[config.mk]
export PLATFORM = ihp-sg13g2
export DESIGN_NAME = ps2_host_tx
export DESIGN_NICKNAME = d
export VERILOG_FILES = /design/src/rtl/ps2_host_tx.sv
export SDC_FILE = /design/constraint.sdc
export NUM_CORES = 1
export LEC_CHECK = 0
export BUFFER_PORTS_ARGS = -buffer_cell sg13g2_buf_2
export CORE_AREA = 18 18 112 151
export DETAILED_ROUTE_END_ITERATION = 16
export DIE_AREA = 0 0 130 169
export SLEW_MARGIN = 10
export SYNTH_ARGS = -nofsm -noshare
export SYNTH_HDL_FRONTEND = slang
export SYNTH_SLANG_ARGS = --single-unit
export TNS_END_PERCENT = 5
[constraint.sdc]
create_clock -name CLK -period 2.69 [get_ports CLK]
set_input_delay 0.269 -clock CLK [delete_from_list [all_inputs] [get_ports CLK]]
set_output_delay 0.269 -clock CLK [all_outputs]
set_load 0.03 [all_outputs]
[src/rtl/ps2_host_tx.sv]
// ps2_host_tx: PS/2 host-to-device transmitter; define PS2_TX_ACK_CHECK_EN to turn a missing device ACK into tx_error.
module ps2_host_tx #(
  parameter int INHIBIT_CYCLES = 2500,
  parameter int TIMEOUT_CYCLES = 375000,
  parameter int SYNC_STAGES    = 2
) (
  input  logic       CLK,
  input  logic       RST,
  input  logic [7:0] tx_data,
  input  logic       tx_valid,
  output logic       tx_ready,
  output logic       busy,
  output logic       tx_done,
  output logic       tx_error,
  input  logic       PS2_CLK_IN,
  input  logic       PS2_DATA_IN,
  output logic       PS2_CLK_OE,
  output logic       PS2_DATA_OE
);
  localparam int CW = $clog2((TIMEOUT_CYCLES > INHIBIT_CYCLES ? TIMEOUT_CYCLES : INHIBIT_CYCLES) + 1);
  typedef enum logic [2:0] {IDLE, INHIBIT, REQUEST, SHIFT, ACK, WAIT_IDLE} state_t;
  state_t state, state_n;
  logic [SYNC_STAGES-1:0] clk_sync, data_sync;
  logic [CW-1:0] cnt;
  logic [3:0] bit_cnt;
  logic [8:0] sr;
  logic clk_s, data_s, clk_prev, fall, accept, shift, timeout, ack_bad, nack, done_n, err_n;
  assign clk_s    = clk_sync[SYNC_STAGES-1];
  assign data_s   = data_sync[SYNC_STAGES-1];
  assign fall     = clk_prev & ~clk_s;
  assign tx_ready = state == IDLE;
  assign busy     = ~tx_ready;
  assign accept   = tx_valid & tx_ready;
  assign shift    = fall & (state == REQUEST || state == SHIFT);
  assign timeout  = cnt == CW'(TIMEOUT_CYCLES - 1);
`ifdef PS2_TX_ACK_CHECK_EN
  assign ack_bad = data_s;
`else
  assign ack_bad = 1'b0;
`endif
  always_comb begin
    state_n = state;
    done_n  = 1'b0;
    err_n   = 1'b0;
    case (state)
      IDLE:    state_n = accept ? INHIBIT : IDLE;
      INHIBIT: state_n = (cnt == CW'(INHIBIT_CYCLES - 1)) ? REQUEST : INHIBIT;
      REQUEST, SHIFT, ACK:
        if (fall)
          state_n = (state == REQUEST) ? SHIFT : (state == ACK) ? WAIT_IDLE : (bit_cnt == 4'd9) ? ACK : SHIFT;
        else if (timeout) begin
          state_n = IDLE;
          err_n   = 1'b1;
        end
      WAIT_IDLE:
        if (clk_s & data_s) begin
          state_n = IDLE;
          done_n  = ~nack;
          err_n   = nack;
        end else if (timeout) begin
          state_n = IDLE;
          err_n   = 1'b1;
        end
      default: state_n = IDLE;
    endcase
  end
  always_ff @(posedge CLK or posedge RST) begin
    if (RST) begin
      state       <= IDLE;
      clk_sync    <= '1;
      data_sync   <= '1;
      clk_prev    <= 1'b1;
      cnt         <= '0;
      bit_cnt     <= '0;
      sr          <= '0;
      nack        <= 1'b0;
      tx_done     <= 1'b0;
      tx_error    <= 1'b0;
      PS2_CLK_OE  <= 1'b0;
      PS2_DATA_OE <= 1'b0;
    end else begin
      state      <= state_n;
      clk_sync   <= SYNC_STAGES'({clk_sync, PS2_CLK_IN});
      data_sync  <= SYNC_STAGES'({data_sync, PS2_DATA_IN});
      clk_prev   <= clk_s;
      // edges seen while we hold the clock low ourselves must not stretch the inhibit window
      cnt        <= (state == IDLE || state_n != state || (fall && state != INHIBIT)) ? '0 : cnt + 1'b1;
      tx_done    <= done_n;
      tx_error   <= err_n;
      PS2_CLK_OE <= state_n == INHIBIT;
      if (accept) begin
        sr      <= {~^tx_data, tx_data};
        bit_cnt <= '0;
        nack    <= 1'b0;
      end else if (shift) begin
        sr      <= {1'b1, sr[8:1]};
        bit_cnt <= bit_cnt + 4'd1;
      end
      if (state == ACK && fall) nack <= ack_bad;
      // ones shifted in behind the parity bit make the tenth edge release data as the stop bit
      if (state_n == IDLE) PS2_DATA_OE <= 1'b0;
      else if (state == INHIBIT && state_n == REQUEST) PS2_DATA_OE <= 1'b1;
      else if (shift) PS2_DATA_OE <= ~sr[0];
    end
  end
endmodule

Yosys cells after proc, flatten, opt, wreduce, memory -nomap -nowiden
Index checks and enable logic that the tools add are counted.

word-level totals
  register bits after elaboration = 45
  logic and storage cells = 72

operators by class
  $add $sub $neg = 2
  eq/ne operators = 12
  muxes and demuxes = 25
  bitwise operators = 8
  reduce and logical (&&, ||, !) cells = 13

operators with widths
  kind                     number
  $add A19 B1 Y19 const B  1
  $eq A19 B12 Y1 const B   1
  $eq A19 B19 Y1 const B   1
  $mux W19                 1
  $mux W3                  6
  $mux W9                  2
  $pmux W3 S4              1
  $mux W1                  11
  $eq A3 B2 Y1 const B     3
  $mux W4                  2
  $reduce_xnor A8 Y1       1
  $eq A3 B1 Y1 const B     2
  $eq A3 B3 Y1 const B     2
  $logic_not A3 Y1         2
  $add A4 B1 Y4 const B    1
  $and A1 B1 Y1            4
  $eq A4 B4 Y1 const B     1
  $not A1 Y1               4
  $reduce_bool A2 Y1       2
  $logic_and A1 B1 Y1      3
  $logic_or A1 B1 Y1       3
  $ne A3 B1 Y1 const B     1
  $ne A3 B3 Y1             1
  $reduce_bool A3 Y1       1
  3 further kinds          3

Logic depth before layout (Yosys ltp)
Gate-level depths: netlist (run 1).

  word-level depth = 10
  mapped depth = 8

Worst setup path before layout (run 1)
No wires, ideal clock.

  path type = register -> register
  start point = register state[1]
  end point = register cnt[15]
  library setup time = 0.121 ns
  arrival = 1.333 ns
  data required time = 2.569 ns
  path slack = 1.235 ns
  stages on the path, launching flop included = 8
  path buffers = 2
  period minus slack after synthesis = 1.455 ns
  cells stage by stage = dfrbpq_1 nor3_1 inv_1 and3_1 o21ai_1 buf_4 buf_16 nor3_2

on the way
  elaborated cells between the ends (all ways) = 21
  those cells by class = eq/ne: 7; mux: 8; bitwise: 1; reduce/logical: 5

RTL lines
  what                                  RTL line  source
  from (decl)                           22        state_t state, state_n;
  from (signal assigned)                82        state <= state_n;
  $logic_not A3 Y1 (*)                  31        assign tx_ready = state == IDLE;
  via tx_ready                          11        output logic tx_ready,
  $and A1 B1 Y1                         33        assign accept = tx_valid & tx_ready;
  $mux W1                               46        IDLE: state_n = accept ? INHIBIT : IDLE;
  $pmux W3 S4                           45        case (state)
  $ne A3 B3 Y1                          87        cnt <= (state == IDLE || state_n != state || (fall && state != INHIBIT)) ? '0 : cnt + 1'b1;
  $logic_or A1 B1 Y1 (*) (2 in series)  87
  $mux W19 (*)                          87
  to (signal assigned)                  87
  to (decl)                             24        logic [CW-1:0] cnt;

Mark *: on every way through the listed nets, which the timed path passes. The rest lies on a longest branch.
A chain may end at the register's enable or synchronous reset.

Final worst setup path (run 1)
  start point = register cnt[11]
  end point = register cnt[6]

on the way
  cells in the longest elaborated chain, start to end = 8
  elaborated cells between the ends (all ways) = 11
  those cells by class = eq/ne: 3; mux: 6; reduce/logical: 2

RTL lines
  what                                  RTL line  source
  $eq A19 B19 Y1                        35        assign timeout = cnt == CW'(TIMEOUT_CYCLES - 1);
  $mux W3                               51, 60
  $mux W3, on equally long branches     56, 49
  $pmux W3 S4 (*)                       45
  $ne A3 B3 Y1 (*)                      87
  $logic_or A1 B1 Y1 (*) (2 in series)  87
  $mux W19 (*)                          87

Every way passes the cells marked *; elsewhere a longest branch is shown, timed or not.

==> results_dict.tcl, run 1 <==
set metrics [dict create \
    run_status "finished clean" \
    peakVddDrop_mv 1.53 \
    rsz_0062_raised_after_global_routing "false" \
    place_ws_ns 0.747 \
    cts_made_buffers 9 \
    final.fill_count 780 \
    netlist.top_cell.by_area "sg13g2_dfrbpq_1" \
    hpwlAfterDp_um 5040 \
    post-route-worst-setup-slack_ns 0.734 \
    drt_pre_antenna_iters 4 \
    via_count 1717 \
    final_min_period_over_clock_period_pct 72.7 \
    avgSynthCellArea_um2 17.8 \
    yosys_warnings 1 \
    final.min_clock_period_ns 1.96 \
    timing.critical_path.cells "nor2b_2, nand4_1, nor4_2, a22oi_1, o21ai_1, buf_1, nor3_1" \
    netlist_area_um2 4150 \
    fraction_of_synthesized_cell_area_taken_by_the_top_area_cell_type_pct 51.9 \
    primary_flip_flop_cell_chosen_by_synthesis_mapping "sg13g2_dfrbpq_1" \
    timing_hold_violations_final 0 \
    drc_errors 0 \
    worst_ep_required_time_ns 2.80 \
    timing.max_cap.violations 0 \
    worst_setup_hold_path_clk_slew_ns 0.04 \
    tap-cell-count 0 \
    final_layout_size_suffix_gt1_share_pct 16.4 \
    p_leak_nw 486 \
    detailedRoute.firstIterationViolations 68 \
    cts_max_path_buffers 2 \
    wl_metal4_um 203 \
    fmax_mhz 511 \
    tns_ns 0 \
    wl_metal2_um 3940 \
    grt_first_pass_wirelength_um 10700 \
    power.density_cell_area_nw_per_um2 260 \
    drt_wl_total_um 6580 \
    worstPathArrival_ns 2.06 \
    overflow 0 \
    holdPathStages 2 \
    wl_per_cell_um 24.0 \
    post_place_instance_area_um2 4320 \
    grt_usage_pct 4.45 \
    cts_setup_buffers 0 \
    io_pins 19 \
    insertion_delay_ns 0.23 \
    synth.distinct_cells 30 \
    cpPeakStageDelay_ns 0.48 \
    floorplan.die_area_um2 22000 \
    setup.worst_path.start_class "flip-flop" \
    cts-root-buf "sg13g2_buf_4" \
    fanout_violations 0 \
    antenna_found_initial 0 \
    worst-path-max-fanout 8 \
    timing_worst_setup_path_type "reg -> reg" \
    cts_tree "built" \
    final_antenna_net_count 0 \
    ctsResizeCount 0 \
    avgViaCountPerCell 6.27 \
    buffer_ports.inserted 18 \
    first_global_vias 1708 \
    fp.dieH_um 169 \
    cts.sinks 44 \
    hold_path_class "in -> reg" \
    worst_setup_path_end_kind "flip-flop" \
    postSynthNetCount 247 \
    finalClockSkew_ns 0.00541 \
    dr_wl_metal3_um 2440 \
    synth_seq_cells 44 \
    setup_viol 0 \
    gp_routability_congestion 0.466 \
    max_slew.worst_pin.slew_ns 0.546 \
    reg2reg_depth 7 \
    die_width_um 130 \
    initial_core_util_pct 34.5 \
    final_stage_net_count 285 \
    fp-row-count 34 \
    antenna_cells_inserted 0 \
    fin_area_um2 4470 \
    grt_max_degree 9 \
    cts-htree-levels 3 \
    ys_top_cells_by_area "sg13g2_dfrbpq_1 (52%), sg13g2_xnor2_1 (6.3%), sg13g2_nand2_1 (5.6%)" \
    postCtsHoldBufs 0 \
    timing.critical_path.slowest_stage_cell "sg13g2_o21ai_1" \
    slew_headroom_pct 78.2 \
    area_delta_synth_final_pct 7.69 \
    synth_seq_area_share_pct 51.9 \
    final_max_slew_viol_count 0 \
    post_synth_inst_count 234 \
    fp.coreArea_um2 12000 \
]
where the power goes:
part	switching [mW]	total (mW)	internal [mW]
combinational	0.0171	0.0298	0.0127
sequential	0.000918	0.863	0.862
clock	0.145	0.272	0.127
cells in the final DEF, fill, tap and decap left out, types with 10 or more instances in the layout:
cell type	netlist	layout
sg13g2_nand2_1	32	32
sg13g2_dfrbpq_1	44	44
sg13g2_inv_1	9	13
sg13g2_nor2_1	15	15
sg13g2_nor3_1	10	10
sg13g2_xnor2_1	18	18
sg13g2_buf_2	0	18
sg13g2_buf_1	2	14
sg13g2_nor3_2	11	11
sg13g2_a22oi_1	10	10
sg13g2_xor2_1	10	10
sg13g2_o21ai_1	13	13
path summary, 6_finish.rpt:
check / startpoint / end / slack [ns]
min in group asynchronous: RST / sr[4] / 0.34
min: PS2_DATA_IN / data_sync[0] / 0.14
min reg2reg: clk_sync[0] / clk_sync[1] / 0.20
max in group asynchronous: RST / cnt[16] / 1.62
max reg2reg: cnt[11] / cnt[6] / 0.73
max: cnt[11] / cnt[6] / 0.73
through the flow:
stage	instances	hold WS [ns]	utilization (%)	total power [mW]
floorplan	234	0.184	-	0.891
global placement	261	0.185	35.9	0.904
detailed placement	261	0.185	35.9	0.904
CTS	274	0.127	37.2	1.18
global route	274	0.111	37.2	1.21
finish	274	0.140	37.2	1.17
state kept, by name, summed over array words and instances, names as in the netlist:
register / cells
clk_sync: 2
sr: 9
cnt: 19
data_sync: 2
bit_cnt: 4
state: 3
clk_prev: 1
tx_error: 1
tx_done: 1
PS2_DATA_OE: 1
PS2_CLK_OE: 1
cells by family after synthesis:
| family | after synthesis | synth area share (%) |
|---|---|---|
| xor gates and xnor gates | 28 | 9.78 |
| and+or+nand+nor | 120 | 28.1 |
| buffers and inverters | 14 | 3.54 |
| DFF | 44 | 51.9 |
| AOI/OAI and AO/OA | 28 | 6.72 |
layer usage:
metal / part of all wire, % / up-vias / global-route usage, %
Metal1: - / 921 / -
Metal2: 60 / 755 / 13.6
Metal3: 37 / 41 / 5.38
Metal4: 3.1 / 0 / 0
Metal5: 0 / - / 0
worst max-delay path, delay by kind of cell (launching register included):
kind,cells,cell delay [ns]
compound gates,2,0.63
buf+inv,1,0.30
simple gates,4,0.68
flops,1,0.22
synthesized netlist by cell type, types with 2 or more instances:
library cell	instances
sg13g2_inv_1	9
sg13g2_nor4_1	3
sg13g2_a22oi_1	10
sg13g2_a21o_1	2
sg13g2_o21ai_1	13
sg13g2_nand3_1	9
sg13g2_nor2_2	4
sg13g2_nor3_2	11
sg13g2_and2_1	5
sg13g2_nand4_1	9
sg13g2_nor4_2	2
sg13g2_buf_1	2
sg13g2_nor2b_1	3
sg13g2_xor2_1	10
sg13g2_a21oi_1	3
sg13g2_nand2b_1	8
sg13g2_or4_1	2
sg13g2_nand2_1	32
sg13g2_xnor2_1	18
sg13g2_dfrbpq_1	44
sg13g2_or3_1	2
sg13g2_or2_1	2
sg13g2_nor2_1	15
sg13g2_nor3_1	10
area by class of cell:
class                   count  area (µm²)  share of cell area, %
clock buffers               9         131                   2.92
clock inverters             4        21.8                  0.487
inverters                   9        49.0                   1.09
multi-input cells         176        1850                   41.4
flip-flops and latches     44        2160                   48.2
repair buffers             32         265                   5.92
(Power assumes the default switching activity.)
==> inputs of run 2 (changes only) <==
clock period = 1.9 ns   (was 2.69 ns; I/O delays follow)
==> run 2 against run 1 <==
Maximum frequency rose by 16%. Global-route usage rose by 0.074 points. Via count rose by 2.0%. Sequential share of layout area fell by 0.23 points. Sequential cell count did not move. Sequential power rose by 41%. Wire length rose by 2.0%. Setup slack got worse by 0.52 ns. Cell area rose by 0.49%. Register-to-register slack got worse by 0.52 ns. Utilization rose by 0.18 points. Critical path depth did not move. Critical endpoint is now cnt[2].
==> results_dict.tcl, run 2 (synthesized netlist as in run 1, its figures left out) <==
set metrics [dict create \
    max_flop_register "cnt" \
    gr-usage-metal2_pct 13.4 \
    worst-path-max-fanout 7 \
    finalClockSkew_ns 0.00799 \
    detailedRoute.firstIterationViolations 47 \
    global_route.peak_usage_layer "Metal2" \
    cts_tree "built" \
    crit_family "simple AND/OR/NAND/NOR gates" \
    final_antenna_net_count 0 \
    area_delta_synth_final_pct 8.21 \
    timing_worst_setup_path_type "reg -> reg" \
    avgViaCountPerCell 6.34 \
    via_count 1751 \
    post-route-util_pct 37.4 \
    cts_setup_buffers 0 \
    drt_wl_total_um 6710 \
    largest_reg_flops 19 \
    p_seq_share_pct 74.1 \
    slew_headroom_pct 81.8 \
    timing.critical_path.cells "nor2b_2, nand4_1, nor4_2, a22oi_1, o21ai_1, buf_1, nor3_1" \
    insertion_delay_ns 0.23 \
    fp.coreArea_um2 12000 \
    grt_usage_pct 4.52 \
    hold_path_class "in -> reg" \
    worst_ep_required_time_ns 2.01 \
    final_min_period_over_clock_period_pct 88.5 \
    first_global_vias 1819 \
    final_cell_mix "sg13g2_dfrbpq_1 (44), sg13g2_nand2_1 (32), sg13g2_buf_2 (22)" \
    cts-root-buf "sg13g2_buf_4" \
    io_pins 19 \
    cts-htree-levels 3 \
    final_layout_size_suffix_gt1_share_pct 17.8 \
    clock_power_share_pct 23.3 \
    global_route.usage.metal4_pct 0 \
    buffer_ports.inserted 18 \
    final_max_slew_viol_count 0 \
    setup.reg_to_reg.worst_slack_ns 0.22 \
    gp_routability_congestion 0.465 \
    use_metal3_pct 5.79 \
    drt_pre_antenna_iters 4 \
    worst_setup_path_end_kind "flip-flop" \
    hpwlAfterDp_um 5300 \
    fp-row-count 34 \
    grt_max_degree 9 \
    initial_core_util_pct 34.5 \
    cts_made_buffers 9 \
    run_status "finished clean" \
    final.min_clock_period_ns 1.68 \
    overflow 0 \
    final.fill_count 778 \
    worst_setup_hold_path_clk_slew_ns 0.05 \
    antenna_found_initial 0 \
    setup.worst_path.start_class "flip-flop" \
    peakVddDrop_mv 2.33 \
    fanout_violations 0 \
    power.density_cell_area_nw_per_um2 367 \
    floorplan.die_area_um2 22000 \
    ctsResizeCount 0 \
    cpPeakStageDelay_ns 0.28 \
    die_width_um 130 \
    cts.sinks 44 \
    timing.max_cap.violations 0 \
    postCtsHoldBufs 0 \
    timing_hold_violations_final 0 \
    timing.critical_path.slowest_stage_cell "sg13g2_o21ai_1" \
    grt_first_pass_wirelength_um 11100 \
    totalPowerFinal_mw 1.65 \
    worst-path-buf-inv 1 \
    fmax_mhz 595 \
    registers_with_the_most_flip_flops "cnt: 19 flops, sr: 9 flops, bit_cnt: 4 flops" \
    tns_ns 0 \
    place_ws_ns 0.226 \
    p_sw_uw 229 \
    p_int_mw 1.42 \
    fp.dieH_um 169 \
    setup_viol 0 \
    cts_max_path_buffers 2 \
    drc_errors 0 \
    antenna_cells_inserted 0 \
    max_slew.worst_pin.slew_ns 0.457 \
    final_stage_net_count 287 \
    share_comb_of_total_power_pct 2.6 \
    p_leak_nw 486 \
    worstPathArrival_ns 1.79 \
    wl_per_cell_um 24.3 \
    tap-cell-count 0 \
    post-route-worst-setup-slack_ns 0.219 \
    mostFrequentLayoutCell "sg13g2_dfrbpq_1" \
    power_switching_share_pct 13.9 \
    rsz_0062_raised_after_global_routing "false" \
]
-- run 2: cell types whose count changed in the layout (fill, tap and decap cells not counted), sizes merged --
cell,previous run,this run
buf,41,43
-- run 2: stage by stage --
stage / cells / hold WS (ns) / cell area (µm²)
floorplan: 234 / 0.184 / 4150
detailed placement: 263 / 0.184 / 4340
global placement: 263 / 0.184 / 4340
CTS: 276 / 0.0585 / 4500
global route: 276 / 0.0472 / 4500
finish: 276 / 0.0693 / 4500
-- run 2: final cells by class --
cell class | instances | area, µm² | share of cell area (%)
Multi-Input combinational cell | 176 | 1850 | 41.2
Timing Repair Buffer | 34 | 287 | 6.38
Clock buffer | 9 | 131 | 2.91
Sequential cell | 44 | 2160 | 47.9
Clock inverter | 4 | 21.8 | 0.484
Inverter | 9 | 49.0 | 1.09
-- run 2: final timing paths --
path                           endpoint  cells past startpoint         start
max                              cnt[2]                      7       cnt[11]
max in group asynchronous       cnt[13]                      4           RST
min                        data_sync[0]                      2   PS2_DATA_IN
min reg2reg                data_sync[1]                      0  data_sync[0]
max reg2reg                      cnt[2]                      7       cnt[11]
min in group asynchronous         sr[4]                      2           RST
-- run 2: power groups by stage --
stage	registers (mW)	clock network, mW	logic (mW)
after global placement	1.24	0	0.0429
after CTS	1.22	0.399	0.0438
after detailed placement	1.24	0	0.0437
final	1.22	0.384	0.0430
after global routing	1.22	0.434	0.0478
after floorplan	1.24	0	0.0248
-- run 2: layer usage --
| metal | vias to the layer above | wire length [µm] |
|---|---|---|
| Metal1 | 922 | - |
| Metal2 | 792 | 4080 |
| Metal4 | 0 | 138 |
| Metal3 | 37 | 2490 |
| Metal5 | - | 0 |
-- run 2: worst reg2reg max path, stage delays in order, from the launching register on --
cell and delay, ns:
sg13g2_dfrbpq_1 0.22, sg13g2_nor2b_2 0.13, sg13g2_nand4_1 0.22, sg13g2_nor4_2 0.25, sg13g2_a22oi_1 0.13, sg13g2_o21ai_1 0.28
sg13g2_buf_1 0.25, sg13g2_nor3_1 0.08
==> inputs of run 3 (changes only) <==
==> constraint.sdc (replaced) <==
create_clock -name CLK -period 1.9 [get_ports CLK]
set_input_delay 0.095 -clock CLK [delete_from_list [all_inputs] [get_ports CLK]]
set_output_delay 0.095 -clock CLK [all_outputs]
set_load 0.03 [all_outputs]
==> run 3 against run 2 <==
Cell count grew 0.72%. Largest power group unchanged. Sequential power about the same. First-iteration DRC count increased to 2.9 times the previous value. Maximum frequency increased by 5.2%. Cell area increased by 0.61%. Clock-buffer cell count unchanged. Combinational power increased by 5.6%. Critical path type unchanged. Sequential share of layout area down 0.29 points. Total power rose by 0.41%. Highest routed layer unchanged. Clock power rose by 1%.
==> results_dict.tcl, run 3 (synthesized netlist as in run 1, its figures left out) <==
set metrics [dict create \
    power.density_cell_area_nw_per_um2 366 \
    holdPathStages 3 \
    final_stage_net_count 289 \
    cts-root-buf "sg13g2_buf_4" \
    overflow 0 \
    fp.coreArea_um2 12000 \
    die_width_um 130 \
    worst_hold_startpoint "tx_data[7]" \
    mostFrequentLayoutCell "sg13g2_dfrbpq_1" \
    drc_errors 0 \
    max_flop_register "cnt" \
    timing_worst_setup_path_type "reg -> reg" \
    final_max_slew_viol_count 0 \
    final_antenna_net_count 0 \
    cts_max_path_buffers 2 \
    detailedRoute.firstIterationViolations 136 \
    largest_reg_flops 19 \
    fmax_mhz 625 \
    worst_ep_required_time_ns 2.00 \
    setup_viol 0 \
    timing_hold_violations_final 0 \
    fp.dieH_um 169 \
    hpwlAfterDp_um 5270 \
    drt_wl_total_um 6780 \
    grt_usage_pct 4.63 \
    initial_core_util_pct 34.5 \
    final_cell_mix "sg13g2_dfrbpq_1 (44), sg13g2_nand2_1 (32), sg13g2_buf_2 (19)" \
    hold_path_class "in -> reg" \
    max_slew.worst_pin.slew_ns 0.376 \
    fp-row-count 34 \
    run_status "finished clean" \
    post-route-util_pct 37.6 \
    area_delta_synth_final_pct 8.86 \
    worst-path-max-fanout 7 \
    grt_max_degree 9 \
    post_place_instance_area_um2 4340 \
    ctsResizeCount 0 \
    dp_cells 263 \
    p_leak_nw 487 \
    floorplan.die_area_um2 22000 \
    worst_setup_hold_path_clk_slew_ns 0.05 \
    antenna_cells_inserted 0 \
    rsz_0062_raised_after_global_routing "false" \
    worst_reg2reg_path_startpoint "cnt[11]" \
    final.fill_count 764 \
    registers_with_the_most_flip_flops "cnt: 19 flops, sr: 9 flops, bit_cnt: 4 flops" \
    setup.worst_path.start_class "flip-flop" \
    drt_pre_antenna_iters 4 \
    post-route-worst-setup-slack_ns 0.301 \
    fanout_violations 0 \
    insertion_delay_ns 0.23 \
    timing.max_cap.violations 0 \
    cts_made_buffers 9 \
    tns_ns 0 \
    fin_area_um2 4520 \
    worstPathArrival_ns 1.70 \
    via_count 1760 \
    reg2reg_depth 7 \
    antenna_found_initial 0 \
    slew_headroom_pct 85.0 \
    hold-worst-slack_ns 0.0801 \
    finalClockSkew_ns 0.00729 \
    final_layout_size_suffix_gt1_share_pct 16.5 \
    cts-htree-levels 3 \
    cts.sinks 44 \
    avgViaCountPerCell 6.33 \
    io_pins 19 \
    buffer_ports.inserted 18 \
    place_ws_ns 0.326 \
    worst_setup_path_end_kind "flip-flop" \
    cts_tree "built" \
    grt_first_pass_wirelength_um 11400 \
    tap-cell-count 0 \
    first_global_vias 1872 \
    final_min_period_over_clock_period_pct 84.1 \
    wl_per_cell_um 24.4 \
    final.min_clock_period_ns 1.60 \
    totalPowerFinal_mw 1.66 \
    peakVddDrop_mv 2.75 \
    crit_start "cnt[11]" \
    gp_routability_congestion 0.466 \
    finish.cell_count_without_fillers 278 \
]
-- run 3: timing repair --
item,4_1_cts,5_1_grt
setup buffers,0,0
endpoints found under the hold margin,2,0
endpoints found under the setup margin,0,0
hold buffers,2,0
-- run 3: power breakdown --
part	switching [mW]	internal [mW]
Clock	0.208	0.181
Combinational	0.0252	0.0201
Sequential	0.00113	1.22
-- run 3: final cells by class --
type / instances / area, µm² / share of cell area (%)
inverters: 9 / 49.0 / 1.08
repair buffers: 36 / 314 / 6.94
multi-input cells: 176 / 1850 / 41.0
clock buffers: 9 / 131 / 2.89
flip-flops and latches: 44 / 2160 / 47.7
clock inverters: 4 / 21.8 / 0.481
-- run 3: routing by layer --
metal / share of wire, % / wire length [µm] / global-route usage, % / vias to the layer above
Metal2: 55 / 3730 / 13.4 / 768
Metal1: - / - / - / 928
Metal5: 0 / 0 / 0 / -
Metal4: 7.0 / 474 / 0.152 / 0
Metal3: 38 / 2570 / 6.08 / 64
-- run 3: path summary, 6_finish.rpt --
check                      slack, ns           to
max                             0.30      cnt[18]
min reg2reg                     0.20  clk_sync[1]
max in group asynchronous       1.22      cnt[12]
min                             0.08        sr[7]
max reg2reg                     0.30      cnt[18]
min in group asynchronous       0.16       cnt[6]
-- run 3: critical path: stages, from the launching register on --
cell             delay, ns
sg13g2_dfrbpq_1       0.22
sg13g2_nor2b_2        0.14
sg13g2_nand4_1        0.21
sg13g2_nor4_2         0.24
sg13g2_a22oi_1        0.16
sg13g2_o21ai_1        0.20
sg13g2_buf_1          0.22
sg13g2_nor3_1         0.08
